### config.mk
export PLATFORM = asap7
export DESIGN_NAME = fpu_op_scheduler
export DESIGN_NICKNAME = d
export VERILOG_FILES = /design/src/rtl/fpu_op_scheduler.sv
export SDC_FILE = /design/constraint.sdc
export NUM_CORES = 1
export LEC_CHECK = 0
export BUFFER_PORTS_ARGS = -buffer_cell BUFx2_ASAP7_75t_R
export CELL_PAD_IN_SITES_DETAIL_PLACEMENT = 1
export CELL_PAD_IN_SITES_GLOBAL_PLACEMENT = 1
export CORE_MARGIN = 1
export CORE_UTILIZATION = 43
export CORNER = WC
export DETAILED_ROUTE_END_ITERATION = 6
export PLACE_DENSITY_LB_ADDON = 0.1
export SLEW_MARGIN = 20
export SYNTH_ARGS = -nofsm -noshare
export SYNTH_HDL_FRONTEND = slang
export SYNTH_SLANG_ARGS = --single-unit
### constraint.sdc
# times in ps, capacitances in fF
create_clock -name clk -period 2080 [get_ports clk]
set_input_delay 208 -clock clk [delete_from_list [all_inputs] [get_ports clk]]
set_output_delay 208 -clock clk [all_outputs]
set_load 2 [all_outputs]
### src/rtl/fpu_op_scheduler.sv
// Two-requester front end for a single shared FPU: round-robin grant, one operation
// in flight, fixed-latency result capture and a valid/ready response port.
module fpu_op_scheduler #(
    parameter int LATENCY = 1
) (
    input  logic        clk,
    input  logic        reset,
    input  logic        req0_valid,
    input  logic        req1_valid,
    output logic        req0_ready,
    output logic        req1_ready,
    input  logic [31:0] req0_A,
    input  logic [31:0] req0_B,
    input  logic [1:0]  req0_sel,
    input  logic [1:0]  req0_rm,
    input  logic [31:0] req1_A,
    input  logic [31:0] req1_B,
    input  logic [1:0]  req1_sel,
    input  logic [1:0]  req1_rm,
    output logic        fpu_start,
    output logic [31:0] fpu_A,
    output logic [31:0] fpu_B,
    output logic [1:0]  fpu_sel,
    output logic [1:0]  fpu_rm,
    input  logic [31:0] fpu_Y,
    input  logic        fpu_error,
    input  logic        fpu_overflow,
    output logic        rsp_valid,
    input  logic        rsp_ready,
    output logic        rsp_id,
    output logic [31:0] rsp_Y,
    output logic        rsp_error,
    output logic        rsp_overflow,
    output logic        busy,
    output logic [15:0] op_count
);

    typedef enum logic [1:0] {S_IDLE, S_ISSUE, S_WAIT, S_RESP} state_t;

    localparam logic [3:0] WAIT_LOAD = 4'(LATENCY - 1);

    state_t      r_state;
    state_t      w_state_next;
    logic        r_last_grant;
    logic [3:0]  r_wait_cnt;
    logic [15:0] r_op_count;
    logic [31:0] r_fpu_a;
    logic [31:0] r_fpu_b;
    logic [1:0]  r_fpu_sel;
    logic [1:0]  r_fpu_rm;
    logic        r_rsp_id;
    logic [31:0] r_rsp_y;
    logic        r_rsp_error;
    logic        r_rsp_overflow;
    logic        w_grant;
    logic        w_req0_ready;
    logic        w_req1_ready;
    logic        w_accept;

    // Under contention the requester that did not win last time is chosen.
    always_comb begin
        w_grant = 1'b0;
        if (req0_valid && req1_valid) begin
            w_grant = ~r_last_grant;
        end else if (req1_valid) begin
            w_grant = 1'b1;
        end
    end

    always_comb begin
        w_req0_ready = 1'b0;
        w_req1_ready = 1'b0;
        if (r_state == S_IDLE) begin
            w_req0_ready = req0_valid & ~w_grant;
            w_req1_ready = req1_valid & w_grant;
        end
    end

    assign w_accept = w_req0_ready | w_req1_ready;

    always_ff @(posedge clk or posedge reset) begin
        if (reset) begin
            r_state <= S_IDLE;
        end else begin
            r_state <= w_state_next;
        end
    end

    always_comb begin
        w_state_next = r_state;
        fpu_start    = 1'b0;
        busy         = 1'b1;
        rsp_valid    = 1'b0;
        case (r_state)
            S_IDLE: begin
                busy = 1'b0;
                if (w_accept) begin
                    w_state_next = S_ISSUE;
                end
            end
            S_ISSUE: begin
                fpu_start    = 1'b1;
                w_state_next = S_WAIT;
            end
            S_WAIT: begin
                if (r_wait_cnt == 4'd0) begin
                    w_state_next = S_RESP;
                end
            end
            S_RESP: begin
                rsp_valid = 1'b1;
                if (rsp_ready) begin
                    w_state_next = S_IDLE;
                end
            end
            default: w_state_next = S_IDLE;
        endcase
    end

    always_ff @(posedge clk or posedge reset) begin
        if (reset) begin
            r_last_grant   <= 1'b1;
            r_wait_cnt     <= 4'd0;
            r_op_count     <= 16'd0;
            r_fpu_a        <= 32'd0;
            r_fpu_b        <= 32'd0;
            r_fpu_sel      <= 2'd0;
            r_fpu_rm       <= 2'd0;
            r_rsp_id       <= 1'b0;
            r_rsp_y        <= 32'd0;
            r_rsp_error    <= 1'b0;
            r_rsp_overflow <= 1'b0;
        end else begin
            case (r_state)
                S_IDLE: begin
                    if (w_accept) begin
                        r_fpu_a      <= w_grant ? req1_A   : req0_A;
                        r_fpu_b      <= w_grant ? req1_B   : req0_B;
                        r_fpu_sel    <= w_grant ? req1_sel : req0_sel;
                        r_fpu_rm     <= w_grant ? req1_rm  : req0_rm;
                        r_rsp_id     <= w_grant;
                        r_last_grant <= w_grant;
                    end
                end
                S_ISSUE: r_wait_cnt <= WAIT_LOAD;
                S_WAIT: begin
                    // Result is valid on the edge where the count has run out.
                    if (r_wait_cnt == 4'd0) begin
                        r_rsp_y        <= fpu_Y;
                        r_rsp_error    <= fpu_error;
                        r_rsp_overflow <= fpu_overflow;
                    end else begin
                        r_wait_cnt <= r_wait_cnt - 4'd1;
                    end
                end
                S_RESP: begin
                    if (rsp_ready) begin
                        r_op_count <= r_op_count + 16'd1;
                    end
                end
                default: ;
            endcase
        end
    end

    assign req0_ready   = w_req0_ready;
    assign req1_ready   = w_req1_ready;
    assign fpu_A        = r_fpu_a;
    assign fpu_B        = r_fpu_b;
    assign fpu_sel      = r_fpu_sel;
    assign fpu_rm       = r_fpu_rm;
    assign rsp_id       = r_rsp_id;
    assign rsp_Y        = r_rsp_y;
    assign rsp_error    = r_rsp_error;
    assign rsp_overflow = r_rsp_overflow;
    assign op_count     = r_op_count;

endmodule

==> impl_results.md, run 1 <==
- Post-synthesis register bit count: 126
- Tightest Pin Transition: 236 ps
- Die width: 17.5 um
- Slew Limit Fails: 0
- Postcts setup bufs: 0
- Pre-antenna DRT Iters: 3
- Number of DRC markers in iteration 0: 200
- Setup Viol. Count Final: 0
- Top-count cell post-synth: INVx1
- Max Fanout on Critical Path: 40
- Setup_tns: 0 ps
- Reg area: 47.8 sq um
- Area occupied by multi-input gates: 44.9 sq um
- Wire length per cell: 2.31 um
- # hold bufs at CTS: 0
- Critical Path Start Type: flip-flop
- # IOs: 299
- Placer Congestion: 0.544
- Synth Area per Inst: 0.158 sq um
- Nets: 1223
- H-tree depth: 4
- Global-route wire length before repair: 4.10 mm
- Crit share post-route: 32.6%
- Commonest cells post-synth: 128 x INVx1, 126 x DFFASRHQNx1, 103 x OA21x2
- Required time worst endpoint: 2169 ps
- Synth area leaders: DFFASRHQNx1 46%, AO211x2 15%, OA21x2 10%
- Fmax: 1.48 GHz
- Final core occ: 58.2%
- Vias in the first global route: 7634
- Port Buffers: 298
- Seq/Total Area, Yosys: 46.5%
- CTS tree: built
- Hold slack: 90.0 ps
- Gr ovfl total: 0
- Yosys warns: 1
- Skew final: 8.64 ps
- Clock latency on the worst-skew pair: 122 ps
- Half-perimeter wire length after placement: 2.00 mm
- Minimum clock period: 678 ps
- Post-Synthesis Cells: 652
- GRT Util Overall: 10.6%
- Vias per inst: 6.75
- Worst Setup Path Type: flip-flop to flip-flop
- Async S/R FF share, synth: 100%
- Initial Util: 44.2%
- Cell Area, Synth: 103 sq um
- Rows: 56
- Largest net degree at the start of global routing: 71
- Longest Clk Path Bufs: 2
- Cell taking the most area after synthesis: DFFASRHQNx1
- Peak supply drop: 881 uV
- Worst EP arrival: 767 ps
- RSZ-0062 raised after global routing: no
- Clk sinks: 126
- Max transition margin: 26.2%
- Synthesis-to-finish area growth: 31.8%
- Antenna Cells: 0
- CP Capture Type: flip-flop
- Core region area: 233 sq um
- Fill count: 1682
- Distinct cells, synth: 29
- Post-synth top area share: 46.5%
- Pwr Total: 0.000326 W
- Clock root cell: BUFx4
- Die area: 305 sq um
- CTS resizes: 0
- Setup WS post-layout: 1402 ps
- Drc violations: 0
- Hold Fails Final Rpt: 0
- Die height: 17.5 um
- Reg clk slew, reported paths: 24 ps
- Power per standard cell area: 2400 nW/um^2
- Status: complete, no violations
- Share of cells above drive strength 1: 57.3%
- Final wirelength: 2.71 mm
- Dpl ws: 1317 ps
- Leak: 1280 nW
- Vias post-DR: 7914
- Worst Hold Class: flip-flop to flip-flop
- TritonCTS buffer count: 17
- Main synth FF type: DFFASRHQNx1
- MaxCap Viol Count: 0
- Routed Antenna Nets: 0
==> stage by stage <==
stage	instances	area, sq um
2_1_floorplan	777	108
3_3_place_gp	1137	130
3_5_place_dp	1137	130
4_1_cts	1169	135
5_1_grt	1173	135
6_report	1173	135
==> critical path, cell delays in order, from the launching register on <==
cell and delay, ps:
DFFASRHQNx1 165, NAND2x2 75, AO21x2 130, BUFx3 141, AO211x2 79, OA21x2 33
==> cells by family (layout without fill, tap and decap cells) <==
group | Yosys count | in the layout | share of synthesized area, %
flops | 126 | 126 | 46.5
simple gates | 72 | 72 | 6.55
other cells | 1 | 126 | 0.0426
xor+xnor | 14 | 14 | 2.24
compound gates | 252 | 252 | 34.9
buf+inv | 187 | 471 | 9.83
==> state kept, by name (all words and copies together), names as in the netlist <==
signal and cells:
fpu_rm 2, fpu_A 32, rsp_error 1, r_wait_cnt 4
rsp_Y 32, op_count 16, r_state 2, r_last_grant 1
fpu_sel 2, rsp_id 1, rsp_overflow 1, fpu_B 32
==> power by group <==
group | leakage [nW] | switching (W) | internal (W) | total, W
registers | 326 | 0.0000141 | 0.0000976 | 0.000112
logic | 861 | 0.0000787 | 0.0000783 | 0.000158
clock network | 93.6 | 0.0000259 | 0.0000300 | 0.0000559
total | 1280 | 0.000119 | 0.000206 | 0.000326
==> routing by layer <==
layer / vias to the layer above / part of all wire (%) / wire (um) / GRT usage (%)
M1: 2876 / - / - / -
M2: 4286 / 34 / 921 / 22.6
M3: 552 / 44 / 1190 / 19.6
M4: 192 / 14 / 388 / 5.87
M5: 8 / 7.7 / 210 / 4.89
M6: 0 / 0 / 0 / 0
M7: - / 0 / 0 / 0
==> worst paths after layout <==
check | from | endpoint | slack [ps] | cells after the start
worst min register to register | rsp_id | rsp_id | 90 | 1
min in group asynchronous | reset | rsp_Y[14] | 137 | 2
worst max register to register | r_state[0] | fpu_A[28] | 1402 | 5
worst min-delay path | rsp_id | rsp_id | 90 | 1
max in group asynchronous | reset | r_last_grant | 1666 | 3
worst max-delay path | r_state[0] | fpu_A[28] | 1402 | 5
==> final cells by class <==
cell class	instances	area share (%)
flip-flops and latches	126	35.3
clock buffers	18	2.54
repair buffers	311	17.3
tie cells	126	4.07
inverters	128	4.18
clock inverters	14	1.16
well taps	112	2.41
multi-input cells	338	33.1
==> placed cells by master, fill, tap and decap left out, drive strengths merged, types with 4 or more instances in the layout <==
cell,n
NAND2,38
AND2,4
OR3,9
INV,141
BUF,329
OA21,103
DFFASRHQN,126
OR4,7
OA211,70
NOR2,4
AO211,68
XNOR2,14
TIEHI,126
Note: power is estimated with default switching activity, not from simulation.
==> run 2: changes to the inputs <==
--- a/config.mk
+++ b/config.mk
@@ -9,7 +9,7 @@
 export CELL_PAD_IN_SITES_DETAIL_PLACEMENT = 1
 export CELL_PAD_IN_SITES_GLOBAL_PLACEMENT = 1
 export CORE_MARGIN = 1
-export CORE_UTILIZATION = 43
+export CORE_UTILIZATION = 40
 export CORNER = WC
 export DETAILED_ROUTE_END_ITERATION = 6
 export PLACE_DENSITY_LB_ADDON = 0.1
==> constraint.sdc (replaced) <==
# times in ps, capacitances in fF
create_clock -name clk -period 670 [get_ports clk]
set_input_delay 67 -clock clk [delete_from_list [all_inputs] [get_ports clk]]
set_output_delay 67 -clock clk [all_outputs]
set_load 2 [all_outputs]
==> run 2 against run 1 <==
First-iteration DRC count decreased by 6.5%. Maximum frequency grew 25%. Final cell count increased by 13%. Worst hold slack got worse by 82 ps. Largest cell class unchanged. Count of clock-buffer cells in the layout is the same. Die area up 6.6%. Global-route usage decreased by 0.15 points. Register-to-register slack worse by 1300 ps.
==> impl_results.md, run 2 (synthesis gave the netlist of run 1 again) <==
- Clk sinks: 126
- # IOs: 299
- Clock root cell: BUFx4
- MaxCap Viol Count: 0
- Final non-filler cell total: 1320
- Die height: 18.0 um
- RSZ-0062 raised after global routing: no
- Skew final: 8.58 ps
- Minimum clock period: 543 ps
- GRT Util Overall: 10.5%
- Pre-antenna DRT Iters: 3
- Vias post-DR: 8537
- Crit-path cells: NAND2x2, AO21x2, BUFx3, AO211x2, OA21x2
- Crit share post-route: 81.0%
- Wire length per cell: 2.24 um
- Max transition margin: 29.9%
- Hold slack: 7.68 ps
- Gr ovfl total: 0
- CP max stage cell: DFFASRHQNx1
- Reg clk slew, reported paths: 24 ps
- Half-perimeter wire length after placement: 1.94 mm
- Initial Util: 40.4%
- Port Buffers: 298
- DP Cell Count: 1145
- Leak: 1440 nW
- Worst Setup Path Type: flip-flop to flip-flop
- Clock latency on the worst-skew pair: 124 ps
- Fmax: 1.84 GHz
- Number of DRC markers in iteration 0: 187
- Routed Antenna Nets: 0
- Worst Hold Class: input port to flip-flop
- Setup Viol. Count Final: 0
- Postcts setup bufs: 0
- Antenna Cells: 0
- Tightest Pin Transition: 224 ps
- Commonest non-fill, non-tap cell in the layout: BUFx2
- Share of cells above drive strength 1: 62.3%
- Core region area: 255 sq um
- Commonest non-fill, non-tap cells in the layout: 436 x BUFx2, 126 x INVx1, 126 x DFFASRHQNx1, 126 x TIEHIx1, 103 x OA21x2
- Drc violations: 0
- Setup_tns: 0 ps
- Synthesis-to-finish area growth: 44.1%
- Max Fanout on Critical Path: 39
- Power per standard cell area: 6970 nW/um^2
- Critical Path Start Type: flip-flop
- Vias in the first global route: 8295
- CP max stage delay: 162 ps
- Hold Fails Final Rpt: 0
- Post-route cell area: 148 sq um
- Placer Congestion: 0.547
- Vias per inst: 6.47
- Peak supply drop: 2570 uV
- Final wirelength: 2.95 mm
- CTS tree: built
- Status: complete, no violations
- Nets: 1364
- Global-route wire length before repair: 4.37 mm
- Longest Clk Path Bufs: 2
- TritonCTS buffer count: 17
- # hold bufs at CTS: 111
- CP Capture Type: flip-flop
- Pwr Total: 0.00103 W
- Worst EP arrival: 632 ps
- CTS resizes: 0
- Rows: 59
- H-tree depth: 4
- Slew Limit Fails: 0
- Placement-stage cell area: 130 sq um
- Largest net degree at the start of global routing: 76
- Required time worst endpoint: 759 ps
- Die area: 325 sq um
- Die width: 18.0 um
[run 2: changes by cell type in the layout (fill, tap and decap cells not counted), moves of 2 or more]
cell,delta
BUFx12f,+2
BUFx2,+133
BUFx3,+2
CKINVDCx5p33,+3
CKINVDCx6p67,+2
INVx4,-5
INVx5,+4
INVx6,-3
[run 2: final timing paths]
| check | from | to | slack, ps | cells after the start |
|---|---|---|---|---|
| hold reg to reg | rsp_id | rsp_id | 86 | 1 |
| setup / recovery | r_state[0] | fpu_A[27] | 127 | 5 |
| min in group asynchronous | reset | rsp_Y[4] | 13 | 4 |
| hold / removal | fpu_Y[19] | rsp_Y[19] | 8 | 3 |
| setup reg to reg | r_state[0] | fpu_A[27] | 127 | 5 |
| max in group asynchronous | reset | fpu_A[15] | 457 | 6 |
[run 2: where the power goes]
group          total, W  switching (W)  internal, W
registers      0.000348      0.0000446     0.000303
clock network  0.000183      0.0000856    0.0000975
logic          0.000501       0.000249     0.000251
total           0.00103       0.000379     0.000652
[run 2: area by class of cell]
| cell class | instances | area (sq um) |
|---|---|---|
| clock buffer | 18 | 3.54 |
| tie | 126 | 5.51 |
| clock inverter | 14 | 2.77 |
| timing repair buffer | 452 | 34.6 |
| inverter | 128 | 5.67 |
| multi-input combinational | 338 | 44.9 |
| tap | 118 | 3.44 |
| fill | 1858 | 106 |
| sequential | 126 | 47.8 |
[run 2: critical path: cells and delay by family (launching register included)]
kind,cells,cell delay [ps]
AOI/OAI and AO/OA,3,154
buffers and inverters,1,98
DFF,1,162
and+or+nand+nor,1,71
[run 2: per-layer routing]
metal  vias up  share of wire (%)  wire [um]  GRT usage (%)
M5           2                5.5        161           3.46
M3         546                 47       1390           20.5
M7           -                  0          0              0
M2        4651                 35       1030           22.4
M1        3158                  -          -              -
M6           2                  0          0              0
M4         178                 12        364           5.44
[run 2: through the flow]
step,utilization (%),setup slack (ps)
detailed placement,51.1,143
global route,58.2,110
finish,58.2,127
CTS,56.7,134
floorplan,-,219
global placement,51.1,148
==> run 3: changes to the inputs <==
==> constraint.sdc (replaced) <==
# times in ps, capacitances in fF
create_clock -name clk -period 530 [get_ports clk]
set_input_delay 53 -clock clk [delete_from_list [all_inputs] [get_ports clk]]
set_output_delay 53 -clock clk [all_outputs]
set_load 2 [all_outputs]
==> run 3 against run 2 <==
Worst hold slack improved by 3.8 ps. Critical path depth fell by 1. Die area did not move. Count of clock-buffer cells in the layout did not move. First-iteration DRC count fell by 32%. Via count rose by 0.34%. Non-clock buffer count rose by 12. Sequential power rose by 24%. Sequential cell count did not move. Combinational power rose by 27%.
==> impl_results.md, run 3 (synthesis gave the netlist of run 1 again) <==
- Status: complete, no violations
- Placer Congestion: 0.549
- Port Buffers: 298
- Setup_tns: 0 ps
- Crit share post-route: 96.0%
- Hold Fails Final Rpt: 0
- Post-route cell area: 149 sq um
- Tightest Pin Transition: 222 ps
- CP max stage delay: 104 ps
- Clk sinks: 126
- Rows: 59
- Clock latency on the worst-skew pair: 123 ps
- Number of DRC markers in iteration 0: 127
- Minimum clock period: 509 ps
- Vias per inst: 6.43
- Commonest non-fill, non-tap cells in the layout: 452 x BUFx2, 126 x INVx1, 126 x DFFASRHQNx1, 126 x TIEHIx1, 103 x OA21x2
- Pre-antenna DRT Iters: 3
- TritonCTS buffer count: 17
- H-tree depth: 4
- Power per standard cell area: 8740 nW/um^2
- Worst EP arrival: 456 ps
- Critical Path Start Type: flip-flop
- Flop-to-flop setup slack: 63 ps
- Wire length per cell: 2.16 um
- Setup WS post-layout: 21.5 ps
- Dpl ws: 66.8 ps
- Synthesis-to-finish area growth: 44.5%
- Leak: 1450 nW
- Half-perimeter wire length after placement: 1.98 mm
- Longest Clk Path Bufs: 2
- Largest net degree at the start of global routing: 78
- Setup Viol. Count Final: 0
- Die height: 18.0 um
- Clock root cell: BUFx4
- CTS tree: built
- Crit-path cells: OAI21x1, BUFx5, NOR2x1, BUFx2
- Top cell family by delay on the critical path: buffers and inverters
- Gr ovfl total: 0
- Reg clk slew, reported paths: 25 ps
- Initial Util: 40.4%
- Vias post-DR: 8566
- Fill count: 1861
- Die width: 18.0 um
- CP max stage cell: DFFASRHQNx1
- Nets: 1376
- Die area: 325 sq um
- RSZ-0062 raised after global routing: no
- Vias in the first global route: 8239
- Antenna Cells: 0
- Fmax: 1.97 GHz
- Share of cells above drive strength 1: 62.7%
- Global-route wire length before repair: 4.36 mm
- Skew final: 8.34 ps
- Max transition margin: 30.6%
- Max Fanout on Critical Path: 46
- CP Capture Type: output pin
- Hold slack: 11.4 ps
- CTS resizes: 0
- Slew Limit Fails: 0
- Required time worst endpoint: 477 ps
- MaxCap Viol Count: 0
- Commonest non-fill, non-tap cell in the layout: BUFx2
- Placement-stage cell area: 131 sq um
- Drc violations: 0
- Worst Setup Path Type: flip-flop to output pin
- # IOs: 299
- Peak supply drop: 3570 uV
- GRT Util Overall: 10.4%
- Core region area: 255 sq um
- Worst Hold Class: input port to flip-flop
- Pwr Total: 0.00130 W
- CP bufs+invs: 2
- Routed Antenna Nets: 0
- Final wirelength: 2.87 mm
run 3: changes by cell type in the layout (fill, tap and decap cells not counted), sizes merged:
cell,change
BUF,+12
run 3: metal layers:
metal / routed length (um) / up-vias / part of all wire [%] / global-route usage (%)
M2: 1050 / 4643 / 37 / 23.5
M6: 0 / 2 / 0 / 0
M4: 348 / 168 / 12 / 5.05
M1: - / 3182 / - / -
M3: 1330 / 569 / 46 / 20.0
M5: 137 / 2 / 4.8 / 3.14
M7: 0 / - / 0 / 0
run 3: final timing paths:
check | startpoint | end | cells past startpoint
worst max-delay path | r_last_grant | req1_ready | 4
worst min-delay path | req0_A[7] | fpu_A[7] | 4
worst max register to register | op_count[1] | op_count[12] | 5
worst min register to register | rsp_id | rsp_id | 1
max in group asynchronous | reset | rsp_Y[9] | 8
min in group asynchronous | reset | fpu_B[18] | 5
run 3: worst register-to-register path, stage delays in order (launching register included):
cell and delay, ps:
DFFASRHQNx1 115, OR4x1 63, OR5x1 104, BUFx2 57, OR4x2 75, XNOR2x1 20
run 3: layout make-up:
class / count / area (sq um) / area share [%]
clock inverter: 14 / 2.77 / 1.87
inverter: 128 / 5.67 / 3.82
timing repair buffer: 464 / 35.0 / 23.6
tap: 118 / 3.44 / 2.32
clock buffer: 18 / 3.44 / 2.32
multi-input combinational: 338 / 44.9 / 30.2
tie: 126 / 5.51 / 3.71
sequential: 126 / 47.8 / 32.2
run 3: power by group:
part / internal, W / switching [W]
sequential: 0.000383 / 0.0000500
clock: 0.000120 / 0.000109
combinational: 0.000316 / 0.000319
run 3: metrics by stage:
| stage | utilization [%] | cells |
|---|---|---|
| 6_report | 58.3 | 1332 |
| 5_1_grt | 58.3 | 1332 |
| 4_1_cts | 57.9 | 1325 |
| 3_5_place_dp | 51.4 | 1153 |
| 3_3_place_gp | 51.4 | 1153 |
| 2_1_floorplan | - | 777 |
run 3: timing repair:
action	4_1_cts	5_1_grt
endpoints found under the hold margin	180	21
setup buffers	0	1
hold buffers	140	2
endpoints found under the setup margin	0	1
